File: src/rtl/mcpu_vram_arbiter.sv
// Single-port VRAM sequencer: buffers CPU writes, orders CPU reads behind them, and
// round-robins VRAM write slots between the CPU write FIFO and the fill/DMA engine.
module mcpu_vram_arbiter #(
  parameter int FIFO_DEPTH = 4,
  parameter bit BLANK_ONLY = 1'b0
) (
  input  logic                         clk,
  input  logic                         reset,
  input  logic                         display_on,
  input  logic                         cpu_we,
  input  logic [12:0]                  cpu_addr,
  input  logic [7:0]                   cpu_wdata,
  output logic                         cpu_wready,
  input  logic                         cpu_re,
  output logic [7:0]                   cpu_rdata,
  output logic                         cpu_rvalid,
  input  logic                         fill_req,
  input  logic [12:0]                  fill_addr,
  input  logic [7:0]                   fill_data,
  output logic                         fill_gnt,
  output logic [12:0]                  vram_addr,
  output logic                         vram_we,
  output logic                         vram_re,
  output logic [7:0]                   vram_wdata,
  input  logic [7:0]                   vram_rdata,
  output logic [$clog2(FIFO_DEPTH):0]  fifo_count
);

  localparam int AW = $clog2(FIFO_DEPTH);
  localparam int CW = AW + 1;
  localparam logic [AW-1:0] PTR_ONE  = AW'(1);
  localparam logic [CW-1:0] CNT_ONE  = CW'(1);
  localparam logic [CW-1:0] CNT_ZERO = CW'(0);
  localparam logic [CW-1:0] CNT_FULL = CW'(FIFO_DEPTH);

  typedef enum logic [1:0] {
    RD_IDLE  = 2'd0,
    RD_WAIT  = 2'd1,
    RD_ISSUE = 2'd2,
    RD_DONE  = 2'd3
  } rd_state_t;

  logic [12:0]   fifo_addr_q [FIFO_DEPTH];
  logic [12:0]   fifo_addr_d [FIFO_DEPTH];
  logic [7:0]    fifo_data_q [FIFO_DEPTH];
  logic [7:0]    fifo_data_d [FIFO_DEPTH];
  logic [AW-1:0] wr_ptr_q, wr_ptr_d;
  logic [AW-1:0] rd_ptr_q, rd_ptr_d;
  logic [CW-1:0] count_q, count_d;

  rd_state_t     rd_state_q, rd_state_d;
  logic [12:0]   rd_addr_q, rd_addr_d;
  logic [7:0]    cpu_rdata_q, cpu_rdata_d;
  logic          last_fill_q, last_fill_d;

  logic [12:0]   vram_addr_q, vram_addr_d;
  logic [7:0]    vram_wdata_q, vram_wdata_d;
  logic          vram_we_q, vram_we_d;
  logic          vram_re_q, vram_re_d;

  logic          fifo_empty_s;
  logic          push_s;
  logic          wr_ok_s;
  logic          rd_go_s;
  logic          gnt_fifo_s;
  logic          gnt_fill_s;

  assign cpu_wready = (count_q != CNT_FULL);
  assign fifo_count = count_q;
  assign cpu_rvalid = (rd_state_q == RD_DONE);
  assign cpu_rdata  = cpu_rdata_q;
  assign fill_gnt   = gnt_fill_s;
  assign vram_addr  = vram_addr_q;
  assign vram_we    = vram_we_q;
  assign vram_re    = vram_re_q;
  assign vram_wdata = vram_wdata_q;

  // Slot decision: a pending read wins once no CPU write is buffered or arriving.
  always_comb begin
    fifo_empty_s = (count_q == CNT_ZERO);
    push_s       = cpu_we && cpu_wready;
    wr_ok_s      = !BLANK_ONLY || !display_on;
    rd_go_s      = !reset && (rd_state_q == RD_WAIT) && fifo_empty_s && !push_s;
    gnt_fifo_s   = 1'b0;
    gnt_fill_s   = 1'b0;
    if (reset || rd_go_s || !wr_ok_s) begin
      gnt_fifo_s = 1'b0;
      gnt_fill_s = 1'b0;
    end else if (!fifo_empty_s && fill_req) begin
      gnt_fifo_s = last_fill_q;
      gnt_fill_s = !last_fill_q;
    end else begin
      gnt_fifo_s = !fifo_empty_s;
      gnt_fill_s = fifo_empty_s && fill_req;
    end
  end

  // Write FIFO storage, pointers and occupancy.
  always_comb begin
    fifo_addr_d = fifo_addr_q;
    fifo_data_d = fifo_data_q;
    if (push_s) begin
      fifo_addr_d[wr_ptr_q] = cpu_addr;
      fifo_data_d[wr_ptr_q] = cpu_wdata;
      wr_ptr_d              = wr_ptr_q + PTR_ONE;
    end else begin
      wr_ptr_d = wr_ptr_q;
    end
    if (gnt_fifo_s) begin
      rd_ptr_d = rd_ptr_q + PTR_ONE;
    end else begin
      rd_ptr_d = rd_ptr_q;
    end
    case ({push_s, gnt_fifo_s})
      2'b10:   count_d = count_q + CNT_ONE;
      2'b01:   count_d = count_q - CNT_ONE;
      default: count_d = count_q;
    endcase
  end

  // Next bus operation; address and write data hold when the slot is idle.
  always_comb begin
    vram_addr_d  = vram_addr_q;
    vram_wdata_d = vram_wdata_q;
    vram_we_d    = 1'b0;
    vram_re_d    = 1'b0;
    last_fill_d  = last_fill_q;
    if (rd_go_s) begin
      vram_re_d   = 1'b1;
      vram_addr_d = rd_addr_q;
    end else if (gnt_fifo_s) begin
      vram_we_d    = 1'b1;
      vram_addr_d  = fifo_addr_q[rd_ptr_q];
      vram_wdata_d = fifo_data_q[rd_ptr_q];
      last_fill_d  = 1'b0;
    end else if (gnt_fill_s) begin
      vram_we_d    = 1'b1;
      vram_addr_d  = fill_addr;
      vram_wdata_d = fill_data;
      last_fill_d  = 1'b1;
    end else begin
      vram_addr_d = vram_addr_q;
    end
  end

  // Read sequencing; a read and write arriving together let the write enter the FIFO first.
  always_comb begin
    rd_state_d  = rd_state_q;
    rd_addr_d   = rd_addr_q;
    cpu_rdata_d = cpu_rdata_q;
    case (rd_state_q)
      RD_IDLE: begin
        if (cpu_re && !cpu_we) begin
          rd_state_d = RD_WAIT;
          rd_addr_d  = cpu_addr;
        end else begin
          rd_state_d = RD_IDLE;
        end
      end
      RD_WAIT: begin
        if (rd_go_s) begin
          rd_state_d = RD_ISSUE;
        end else begin
          rd_state_d = RD_WAIT;
        end
      end
      RD_ISSUE: begin
        rd_state_d  = RD_DONE;
        cpu_rdata_d = vram_rdata;
      end
      RD_DONE: rd_state_d = RD_IDLE;
      default: rd_state_d = RD_IDLE;
    endcase
  end

  // State registers; reset drops buffered writes and any read in flight.
  always_ff @(posedge clk) begin
    if (reset) begin
      for (int i = 0; i < FIFO_DEPTH; i++) begin
        fifo_addr_q[i] <= 13'h0000;
        fifo_data_q[i] <= 8'h00;
      end
      wr_ptr_q     <= '0;
      rd_ptr_q     <= '0;
      count_q      <= CNT_ZERO;
      rd_state_q   <= RD_IDLE;
      rd_addr_q    <= 13'h0000;
      cpu_rdata_q  <= 8'h00;
      last_fill_q  <= 1'b1;
      vram_addr_q  <= 13'h0000;
      vram_wdata_q <= 8'h00;
      vram_we_q    <= 1'b0;
      vram_re_q    <= 1'b0;
    end else begin
      fifo_addr_q  <= fifo_addr_d;
      fifo_data_q  <= fifo_data_d;
      wr_ptr_q     <= wr_ptr_d;
      rd_ptr_q     <= rd_ptr_d;
      count_q      <= count_d;
      rd_state_q   <= rd_state_d;
      rd_addr_q    <= rd_addr_d;
      cpu_rdata_q  <= cpu_rdata_d;
      last_fill_q  <= last_fill_d;
      vram_addr_q  <= vram_addr_d;
      vram_wdata_q <= vram_wdata_d;
      vram_we_q    <= vram_we_d;
      vram_re_q    <= vram_re_d;
    end
  end

endmodule

File: config.mk
export PLATFORM = ihp-sg13g2
export DESIGN_NAME = mcpu_vram_arbiter
export DESIGN_NICKNAME = d
export VERILOG_FILES = /design/src/rtl/mcpu_vram_arbiter.sv
export SDC_FILE = /design/constraint.sdc
export NUM_CORES = 1
export LEC_CHECK = 0
export BUFFER_PORTS_ARGS = -buffer_cell sg13g2_buf_1
export CAP_MARGIN = 0
export CORE_UTILIZATION = 55
export DETAILED_ROUTE_END_ITERATION = 16
export PLACE_DENSITY_LB_ADDON = 0.15
export SYNTH_ARGS = -nofsm -noshare
export SYNTH_HDL_FRONTEND = slang
export SYNTH_SLANG_ARGS = --single-unit
File: constraint.sdc
create_clock -name clk -period 2.95 [get_ports clk]
set_input_delay 0.295 -clock clk [delete_from_list [all_inputs] [get_ports clk]]
set_output_delay 0.295 -clock clk [all_outputs]
set_load 0.05 [all_outputs]
# Word level (Yosys, flattened, before mapping)
# Cells that the tools add are included.
# word_totals
in_bits	56
ff_bits	138
elab_cells	87
output_inout_bits	37
# classes
bitwise_logic	3
n_lt_le_gt_ge	3
mux	30
n_eq_ne	6
n_reduce_logical	22
n_addsub	4
# ops
cell	count
13-bit 2-to-1 mux	6
52-bit bitwise mux	1
8-bit 2-to-1 mux	5
32-bit bitwise mux	1
13-bit binary-select mux with 2-bit select	1
13-bit demux with 2-bit select	1
8-bit binary-select mux with 2-bit select	1
8-bit demux with 2-bit select	1
1-bit 2-to-1 mux	10
1-bit logical AND	8
2-bit case mux with 4 select lines	1
2-bit equality test (second input constant)	3
3-bit >= comparator (second input constant)	2
2-bit inverter with 3-bit output	2
3-bit case mux with 2 select lines	1
1-bit zero test	5
2-bit by 1-bit adder with 2-bit output (second input constant)	2
2-bit by 1-bit equality test with 1-bit output (second input constant)	2
2-bit AND reduction	2
2-bit nonzero test	2
3-bit by 1-bit adder with 3-bit output (second input constant)	1
3-bit zero test	1
3-bit by 1-bit < comparator with 1-bit output (second input constant)	1
3-bit != test (second input constant)	1
7 further kinds	7

# Depth between registers and ports, before layout
# Gate-level depths: netlist of the first run.
# logic_depth
depth_word	9
depth_mapped	8
ltp_nobuf	5

# Worst setup path after synthesis of the first run
# No wires, ideal clock.
# synth_timing
path_type	reg-to-output
from	reg count_q[2], in the netlist fifo_count[2]
to	out fill_gnt
t_arrival_ns	1.176
path_slack_ns	1.479
n_path_buf	3
stages_incl_launch_ff	8
required_ns	2.655
cell_sequence	dfrbpq_1 buf_8 nor3_2 nand2b_1 nand3_1 buf_8 buf_16 inv_1
# synth_between
elab_chain_cells	6
elab_cells_between_ends	12
cone_classes	eq/ne: 1; mux: 2; reduce/logical: 9
# synth_lines
element	line	rtl
start: declaration	49	logic [CW-1:0] count_q, count_d;
start signal: assignment	199	count_q <= count_d;
3-bit != test	68	assign cpu_wready = (count_q != CNT_FULL);
1-bit logical AND	81	push_s = cpu_we && cpu_wready;
1-bit zero test	83	rd_go_s = !reset && (rd_state_q == RD_WAIT) && fifo_empty_s && !push_s;
1-bit logical AND	83	
1-bit logical OR	86	if (reset || rd_go_s || !wr_ok_s) begin
1-bit 2-to-1 mux *	86	
end: declaration	20	output logic fill_gnt,
# Every way passes the cells marked *; elsewhere a longest branch is shown, timed or not.

# Final worst setup path of the first run
# Ends and elaborated chain as after synthesis.

==> results of run 1 <==
-- metrics by stage --
step	util	hold WS, ns	instances	setup WS, ns	instance area, um^2
after floorplan	-	0.263	856	1.48	13700
after CTS	0.701	0.0681	1006	1.07	15600
final	0.701	0.0932	1006	1.08	15600
after global routing	0.701	0.0653	1006	0.951	15600
after detailed placement	0.631	0.276	947	1.07	14100
after global placement	0.631	0.273	947	1.10	14100
-- state kept, by name (all words and copies together), names as in the netlist --
name,count
cpu_rdata,8
fifo_addr_q,52
fifo_count,3
fifo_data_q,32
last_fill_q,1
rd_addr_q,13
rd_ptr_q,2
rd_state_q,2
vram_addr,13
vram_re,1
vram_wdata,8
vram_we,1
wr_ptr_q,2
-- power groups by stage --
stage | Clock [mW] | Sequential [mW] | Combinational, mW
floorplan | 0 | 2.98 | 0.709
global placement | 0 | 2.85 | 0.967
detailed placement | 0 | 2.86 | 0.981
CTS | 2.32 | 2.84 | 0.986
global route | 2.42 | 2.85 | 1.06
finish | 2.31 | 2.84 | 0.982
-- path summary, 6_finish.rpt --
check / endpoint / depth (start not counted) / slack (ns) / from
min: cpu_rdata[6]$_SDFFE_PP0P_ / 3 / 0.09 / vram_rdata[6]
min reg2reg: vram_addr[3]$_SDFFE_PP0P_ / 2 / 0.28 / rd_addr_q[3]$_SDFFE_PP0P_
max: fill_gnt / 6 / 1.08 / fifo_count[2]$_SDFFE_PP0P_
max reg2reg: fifo_addr_q[3]$_SDFFE_PP0P_ / 8 / 1.15 / fifo_count[0]$_SDFFE_PP0P_
-- routing by layer --
metal,track usage,part of all wire
Metal2,0.243,0.53
Metal3,0.157,0.45
Metal4,0,0.018
Metal5,0,0.00072
-- tightest hold or removal path, cell delays in order --
cell	delay, ns
sg13g2_buf_1	0.05
sg13g2_nand2_1	0.03
sg13g2_a21oi_1	0.05
-- area by class of cell --
class                      instances  area [um^2]
inverter                           7         38.1
multi-input combinational        508         5130
clock buffer                      49         1500
sequential                       138         6760
clock inverter                    10         54.4
fill                            1051         6670
tie                              138         1000
timing repair buffer             156         1130
-- cell usage in the layout (no fill, tap or decap) --
cell / netlist / layout
sg13g2_dfrbpq_1: 138 / 138
sg13g2_nand3b_1: 3 / 3
sg13g2_nor2_2: 10 / 10
sg13g2_nand4_1: 1 / 1
sg13g2_xor2_1: 1 / 1
sg13g2_xnor2_1: 4 / 4
sg13g2_nand2b_1: 3 / 3
sg13g2_and3_1: 8 / 8
sg13g2_nor2_1: 36 / 36
sg13g2_o21ai_1: 26 / 26
sg13g2_mux4_1: 21 / 21
sg13g2_buf_16: 1 / 16
sg13g2_mux2_1: 9 / 9
sg13g2_or4_1: 1 / 1
sg13g2_nor3_2: 5 / 5
sg13g2_buf_2: 24 / 1
sg13g2_inv_1: 7 / 17
sg13g2_a21o_1: 2 / 2
sg13g2_and2_1: 15 / 15
sg13g2_a21oi_2: 2 / 2
sg13g2_or3_1: 1 / 1
sg13g2_buf_1: 24 / 155
sg13g2_buf_8: 8 / 33
sg13g2_nor4_2: 10 / 10
sg13g2_tiehi: 1 / 138
sg13g2_nor3_1: 1 / 1
sg13g2_a22oi_1: 6 / 6
sg13g2_nand3_1: 7 / 7
sg13g2_nor2b_1: 6 / 6
sg13g2_nand2_1: 219 / 219
sg13g2_nand2_2: 1 / 1
sg13g2_a21oi_1: 110 / 110
-- cell families (layout without fill, tap and decap cells) --
group	after synthesis	after routing	synth area share
compound gates	146	146	0.107
xor+xnor	5	5	0.00573
buf+inv	72	222	0.0616
flops	138	138	0.533
mux	30	30	0.0760
other cells	1	138	0.000573
simple gates	327	327	0.216
==> results by stage, run 1 <==
Outcome:
- The run finished, with violations left.
- The checks that failed: max-fanout violations.

Floorplanning:
- The top-level port count is 93.
- The floorplan step set the die height to 187 um.
- For this configuration, the core starts out at a cell density of 0.569.
- The number of tap cells inserted is 0.
- The die is 187 um wide.
- The die covers between 30000 and 40000 um^2.
- The initialized floorplan defines 39 standard-cell rows.
- The total area inside the core boundary comes to 22300 um^2.

STA:
- Between clock sinks in the finished design, the worst skew comes to slightly above 0.006 ns.
- The slew of the pin with the lowest slew margin is 0.442 ns.
- The final-report max-slew violation count came to 0.
- Derived from the worst setup path, the maximum achievable clock frequency is 534 MHz.
- Setup violations remaining at the end of the flow were counted as 0.
- The number of hold-slack violations in the final timing report is 0.
- The setup TNS is 0 ns.
- The shortest period the worst path allows is 1.87 ns.
- The part of the cycle the worst path needs is 0.635.
- Setup repair after global routing left no endpoint under its margin.
- The tightest slew margin relative to the limit is 0.824.
- The max-fanout violation count is 1.

Pwr:
- The worst-case vdd ir drop is 0.0216 V.
- Overall power consumption after layout is estimated at 6.13 mW.
- The analysis attributes to net switching a power of between 1 and 1.5 mW.
- The share of total power dissipated in combinational logic is 0.160.
- For this design the static power due to leakage is around 500 nW.
- Of the total power, registers draw 0.463.
- Of the total power, the clock network draws 0.377.
- The cell area power density is ~390 nW/um^2.
- The fraction of power spent switching nets is 0.217.
- The total internal power is 4.79 mW.

Clock network:
- CTS built an H-tree with a depth of 5.
- The buffer type at the clock tree root is sg13g2_buf_8.
- The post-CTS setup-driven buffer insertion count is 0.
- Post-CTS repair changed the size of 0 cells.
- After clock tree synthesis, the flow added hold-fix buffers numbering 0.
- After clock tree synthesis, the clock-pin slew on the worst setup and hold paths is 0.02 ns.
- For the worst-skew pair, the clock arrives at the later sink with an insertion delay of roughly 0.37 ns.
- Counting the buffers created by CTS gives 49.
- TritonCTS built the clock tree.
- The longest clock path from root to sink contains 3 buffers.
- The total clock sinks is 138.

Detailed routing:
- Using the TritonRoute via totals, the vias-per-cell ratio works out to roughly 5.5.
- In the routed design, unresolved DRC markers number 0.
- The total via count after detailed routing is about 5600.
- Detailed routing placed a total of about 440 um of wire on Metal4.
- The amount of wire on Metal3 after detailed routing is 11200 um.
- The routed wirelength normalized by instance count is 24.7 um.
- The routed design has around 25000 um of wire.
- Once detail routing completed, the nets flagged for antenna violations numbered 0.
- The detailed router finished its first iteration with 283 violations.
- In the final routing, the length of wire on Metal2 measures 13200 um.
- The first-pass detailed-route iteration total is 4.

Synthesis:
- In this run the cell area of the synthesized design comes to 12700 um^2.
- After synthesis, the cell types taking the most area are sg13g2_dfrbpq_1, sg13g2_nand2_1, sg13g2_a21oi_1.
- The leading area contributor after synthesis is sg13g2_dfrbpq_1.
- The share of the synthesized area in the top cell type is 0.533.
- The unique cell type count in the Yosys netlist is 33.
- The most used flip-flop cell after synthesis is sg13g2_dfrbpq_1.
- The count of synthesis-stage warnings from yosys is 1.
- The register bit count reported by yosys is 138.
- Ranked by instance count, the synthesized netlist is headed by sg13g2_nand2_1, sg13g2_dfrbpq_1, sg13g2_a21oi_1.
- The per-instance average area after synthesis is around 18 um^2.
- The dominant cell by count in the synthesized netlist is sg13g2_nand2_1.
- The instance count of the mapped netlist is 719.
- The portion of the post-synthesis area used by sequential elements is 0.533.

Layout:
- The number of nets in the layout is 1054.
- The number of antenna diodes in the final layout is 0.
- From synthesis to final layout, the design area changed by 23.2%.
- In the final layout, the share of cells above drive strength 1 is 0.0775.

Worst setup path:
- Traced cell by cell, the critical path runs through buf_1, nor3_2, nand2b_1, nand3_1, inv_1, buf_1.
- STA puts the critical path data arrival time at 1.58 ns.
- The type of element launching the critical path is a flip-flop.
- The worst setup path is captured at an output port.
- Among all stages on the critical path, the largest delay is contributed by sg13g2_nor3_2.
- The critical path data required time is 2.65 ns.
- The most used cell along the critical path is sg13g2_buf_1.
- The family with the most delay on the worst path is simple AND/OR/NAND/NOR gates.
- The critical path class is reg2out.
- The critical path contains buffers and inverters numbering 3 combined.
- The largest fanout on the critical path is 7.
- The maximum cell stage delay along the critical path is 0.24 ns.

Global route:
- For this run, the total global-route usage over all layers was measured as 0.0977.
- The largest net degree at the start of global routing is 17.
- The via count of the first global-routing pass is 5817.
- The total overflow reported by the global router is 0.
- The number of antenna violations at the first check in global routing is 0.
- The first-pass GRT wire length is roughly 39000 um.

Placement:
- The sum of net half-perimeters after detailed placement is roughly 19000 um.
- The congestion estimate from routability-driven global placement came to between 0.4 and 0.5.
- The number of port buffers is 91.

Worst hold path:
- The class of the most critical hold timing path is in2reg.

Job:
- Across the run, the number of max-cap violations was 0.
Power figures use the tool's default switching activity.
==> run 2: changes to the inputs <==
--- a/config.mk
+++ b/config.mk
@@ -5,6 +5,7 @@
 export SDC_FILE = /design/constraint.sdc
 export NUM_CORES = 1
 export LEC_CHECK = 0
+export ABC_AREA = 1
 export BUFFER_PORTS_ARGS = -buffer_cell sg13g2_buf_1
 export CAP_MARGIN = 0
 export CORE_UTILIZATION = 55
==> constraint.sdc (replaced) <==
create_clock -name clk -period 1.9 [get_ports clk]
set_input_delay 0.19 -clock clk [delete_from_list [all_inputs] [get_ports clk]]
set_output_delay 0.19 -clock clk [all_outputs]
set_load 0.05 [all_outputs]
==> run 2 against run 1 <==
Effect of this change:
- via count rose by 13%
- the run still ends with max-fanout violations unresolved
- critical endpoint unchanged
- utilization rose by 1.7 points
- clock-buffer cell count unchanged
- largest cell class unchanged
==> results by stage, run 2 <==
Outcome:
- The flow ran to the end, but the final reports show violations.
- The checks that failed: max-fanout violations.

Layout:
- The top cell types in the final layout, fill and taps aside, are sg13g2_buf_1, sg13g2_a21oi_1, sg13g2_inv_1, sg13g2_dfrbpq_1, sg13g2_tiehi.
- Counting flops per register, the top entry is fifo_addr_q.
- Compared with the post-synthesis result, the final layout area differs by 27.2%.
- The number of nets in the layout is 1208 (+15%).
- The core occupancy in the finished layout came to 0.718 (+0.0170).
- The largest registers in the layout are fifo_addr_q x52, fifo_data_q x32.
- The total inserted antenna cells is 0 (unchanged).
- The most common library cell in the layout ignoring fill and taps is sg13g2_buf_1.
- The number of flip-flops under the largest register name came to 52 (unchanged).
- The fraction of final layout cells sized beyond drive strength 1 is 0.0595 (-0.0181).

Pwr:
- The static leakage is 485 nW (-3.7%).
- The cell area power density is 620 nW/um^2 (+58%).
- The part of the power in the clock network is 0.363 (-0.014).
- The net switching power of the design was 2.41 mW (+81%).
- The part of the power in combinational logic is 0.172 (+0.012).
- The worst-case vdd ir drop was 0.00655 V (-70%).
- The fraction of power spent switching nets is 0.244 (+0.0273).
- The total internal power is 7.44 mW (+55%).
- The sequential share of power came to 0.466 (+0.003).

Global route:
- The overall global routing resource usage came to 0.101 (+0.00331).
- The largest net degree at the start of global routing came to 17 (unchanged).
- The via count of the first global-routing pass is 6365 (+9.4%).
- The first-pass GRT wire length came to 39900 um (+3.3%).
- The total overflow reported by the global router came to 0 (unchanged).
- The number of antenna violations at the first check in global routing came to 0 (unchanged).

Clock network:
- TritonCTS built the clock tree.
- The total clock sinks was 138 (unchanged).
- The buffer type at the clock tree root is sg13g2_buf_8.
- The maximum level of the CTS H-tree is 5 (unchanged).
- The number of buffers added by the clock tree synthesis step is 49 (unchanged).
- The insertion delay to the later sink of the worst-skew pair is 0.37 ns (about the same).
- The clock tree buffer depth is 3 (unchanged).
- The clock slew at the register clock pins of the worst setup and hold paths is 0.02 ns (about the same).

Floorplanning:
- The top-level port count is 93 (unchanged).
- The number of rows created at floorplan is 39 (unchanged).
- The width of the chip is 186 um (-0.57%).
- The area of the die was 34500 um^2 (-1.1%).
- The core box area is 22100 um^2 (-0.63%).
- The effective utilization at floorplan is 0.564 (-0.00439).
- The number of tap cells inserted is 0 (unchanged).
- The die span in y is 186 um (-0.57%).

STA:
- Derived from the worst setup path, the maximum achievable clock frequency is about 570 MHz.
- The setup TNS is 0 ns (unchanged).
- Setup repair after global routing left no endpoint under its margin.
- The number of hold-slack violations in the final timing report was 0 (unchanged).
- The tightest slew margin relative to the limit is 0.824 (about the same).
- The final setup violation count is 0 (unchanged).
- The smallest clock period supported by the final layout is computed as 1.74 ns.
- The final-report max-slew violation count was 0 (unchanged).
- The max-fanout violation count is 1 (unchanged).
- The slew of the pin with the lowest slew margin is 0.441 ns (-0.000490 ns).
- In the finished design, the share of the clock period the worst path needs comes to 0.917.
- The worst clock skew is 0.00462 ns (-0.00159 ns).

Worst setup path:
- The worst path arrival time came to 1.55 ns (-0.03 ns).
- The critical path class is reg2out.
- The element type at the critical path end is an output port.
- The critical path data required time came to 1.71 ns (-0.94 ns).
- The setup slack of the most critical reg-to-reg path is 0.38 ns (-0.77 ns).
- STA classifies the critical path startpoint as a flip-flop.
- The largest fanout on the critical path came to 8 (+1).

Synthesis:
- The unique cell type count in the Yosys netlist is 23 (-30%).
- The per-instance average area after synthesis is 14.8 um^2 (-16%).
- The commonest cells after synthesis are sg13g2_a21oi_1, sg13g2_dfrbpq_1, sg13g2_inv_1.
- The instance count of the mapped netlist came to 845 (+18%).
- The count of synthesis-stage warnings from yosys was 1 (unchanged).
- The share of the synthesized area in the top cell type is 0.541 (+0.00761).
- By area the synthesized netlist is led by sg13g2_dfrbpq_1, sg13g2_a21oi_1, sg13g2_o21ai_1.
- The cell area after synthesis was 12500 um^2 (-1.4%).
- The portion of the post-synthesis area used by sequential elements is 0.541 (+0.00761).
- Yosys instantiated no cell more often than sg13g2_a21oi_1.
- The leading area contributor after synthesis is sg13g2_dfrbpq_1.
- The register bit count reported by yosys came to 138 (unchanged).
- The predominant post-synthesis flop cell is sg13g2_dfrbpq_1.

Detailed routing:
- Routed signal wires occupy layers up through Metal5.
- The final routed DRC violation total came to 0 (unchanged).
- The first-pass detailed-route iteration total is 5 (+1).
- The amount of wire on Metal4 after detailed routing was 811 um (+83%).
- The DRC violation total after the first TritonRoute iteration is 343 (+21%).
- The remaining antenna violation count was 0 (unchanged).
- The routed wirelength normalized by instance count is 22.0 um (-11%).
- The total via count after detailed routing was 6302 (+13%).
- The Metal2 wire length is 14000 um (+6.3%).
- The amount of wire on Metal3 after detailed routing is 10700 um (-4.1%).
- The routed via count divided by cell count was 5.43 (-1.8%).
- The total wire length after detailed routing is 25600 um (+3.0%).

Job:
- The number of maximum-capacitance constraint violations is 0 (unchanged).

Worst hold path:
- The class of the most critical hold timing path is in2reg.

Placement:
- The number of port buffers was 91 (unchanged).
- The sum of net half-perimeters after detailed placement was 18800 um (-1.1%).
- The last weighted congestion value of the routability-driven placer is 0.494 (+8.0%).
==> run 2: cell types whose count changed after synthesis, moves of 21 or more <==
cell,delta
sg13g2_a21oi_1,+30
sg13g2_inv_1,+121
sg13g2_mux4_1,-21
sg13g2_nand2_1,-122
sg13g2_nor2_1,+21
sg13g2_nor3_1,+37
sg13g2_o21ai_1,+92
==> run 2: cell type report <==
type | instances | area, um^2
tie cells | 138 | 1000
repair buffers | 183 | 1430
multi-input cells | 513 | 4440
inverters | 129 | 704
flip-flops and latches | 138 | 6760
fillers | 1043 | 6250
clock buffers | 49 | 1500
clock inverters | 10 | 54.4
==> run 2: per-stage QoR <==
stage	instance area (um^2)	power (mW)	hold WS [ns]	std cells	worst slack, ns
2_1_floorplan	13500	5.84	0.266	982	0.650
3_3_place_gp	14200	6.25	0.275	1093	0.420
3_5_place_dp	14200	6.28	0.279	1093	0.373
4_1_cts	15900	9.87	0.0399	1160	0.0666
5_1_grt	15900	10.2	0.0416	1160	0.0116
6_report	15900	9.85	0.0583	1160	0.158
==> run 2: repair_timing <==
item,CTS,global route
resized for setup,0,1
hold endpoints to repair,8,0
hold buffers,8,0
setup buffers,0,0
endpoints found under the setup margin,0,1
==> run 2: kinds of logic (layout without fill, tap and decap cells) <==
group	after synthesis	count (layout)	synth area share
flip-flops	138	138	0.541
other	1	138	0.000581
AND/OR/NAND/NOR	236	236	0.151
AO/OA/AOI/OAI	277	277	0.204
buffers and inverters	193	371	0.103
==> run 2: routing by layer <==
layer	GRT usage	up-vias
Metal5	0	-
Metal4	0.00260	2
Metal3	0.155	134
Metal2	0.257	2804
Metal1	-	3362
==> run 2: final timing paths <==
check                                     from                           end  depth (start not counted)
setup / recovery    fifo_count[0]$_SDFFE_PP0P_                      fill_gnt                          8
hold / removal                           reset    vram_addr[10]$_SDFFE_PP0P_                          2
setup reg to reg    fifo_count[0]$_SDFFE_PP0P_     vram_addr[2]$_SDFFE_PP0P_                         10
hold reg to reg   fifo_addr_q[25]$_SDFFE_PP0P_  fifo_addr_q[25]$_SDFFE_PP0P_                          2
==> run 2: power groups by stage <==
stage / registers [mW] / clock network (mW) / logic [mW]
after detailed placement: 4.62 / 0 / 1.66
after global routing: 4.61 / 3.74 / 1.87
final: 4.59 / 3.57 / 1.69
after CTS: 4.59 / 3.59 / 1.69
after floorplan: 4.90 / 0 / 0.938
after global placement: 4.61 / 0 / 1.64
==> run 2: critical path, stage by stage, from the launching register on <==
cell and delay [ns]:
sg13g2_dfrbpq_1 0.21, sg13g2_nor2_2 0.14, sg13g2_nand2_2 0.12, sg13g2_nor2_2 0.17, sg13g2_nor2_1 0.07, sg13g2_nand2_2 0.08
sg13g2_buf_2 0.17, sg13g2_inv_1 0.05, sg13g2_buf_1 0.18
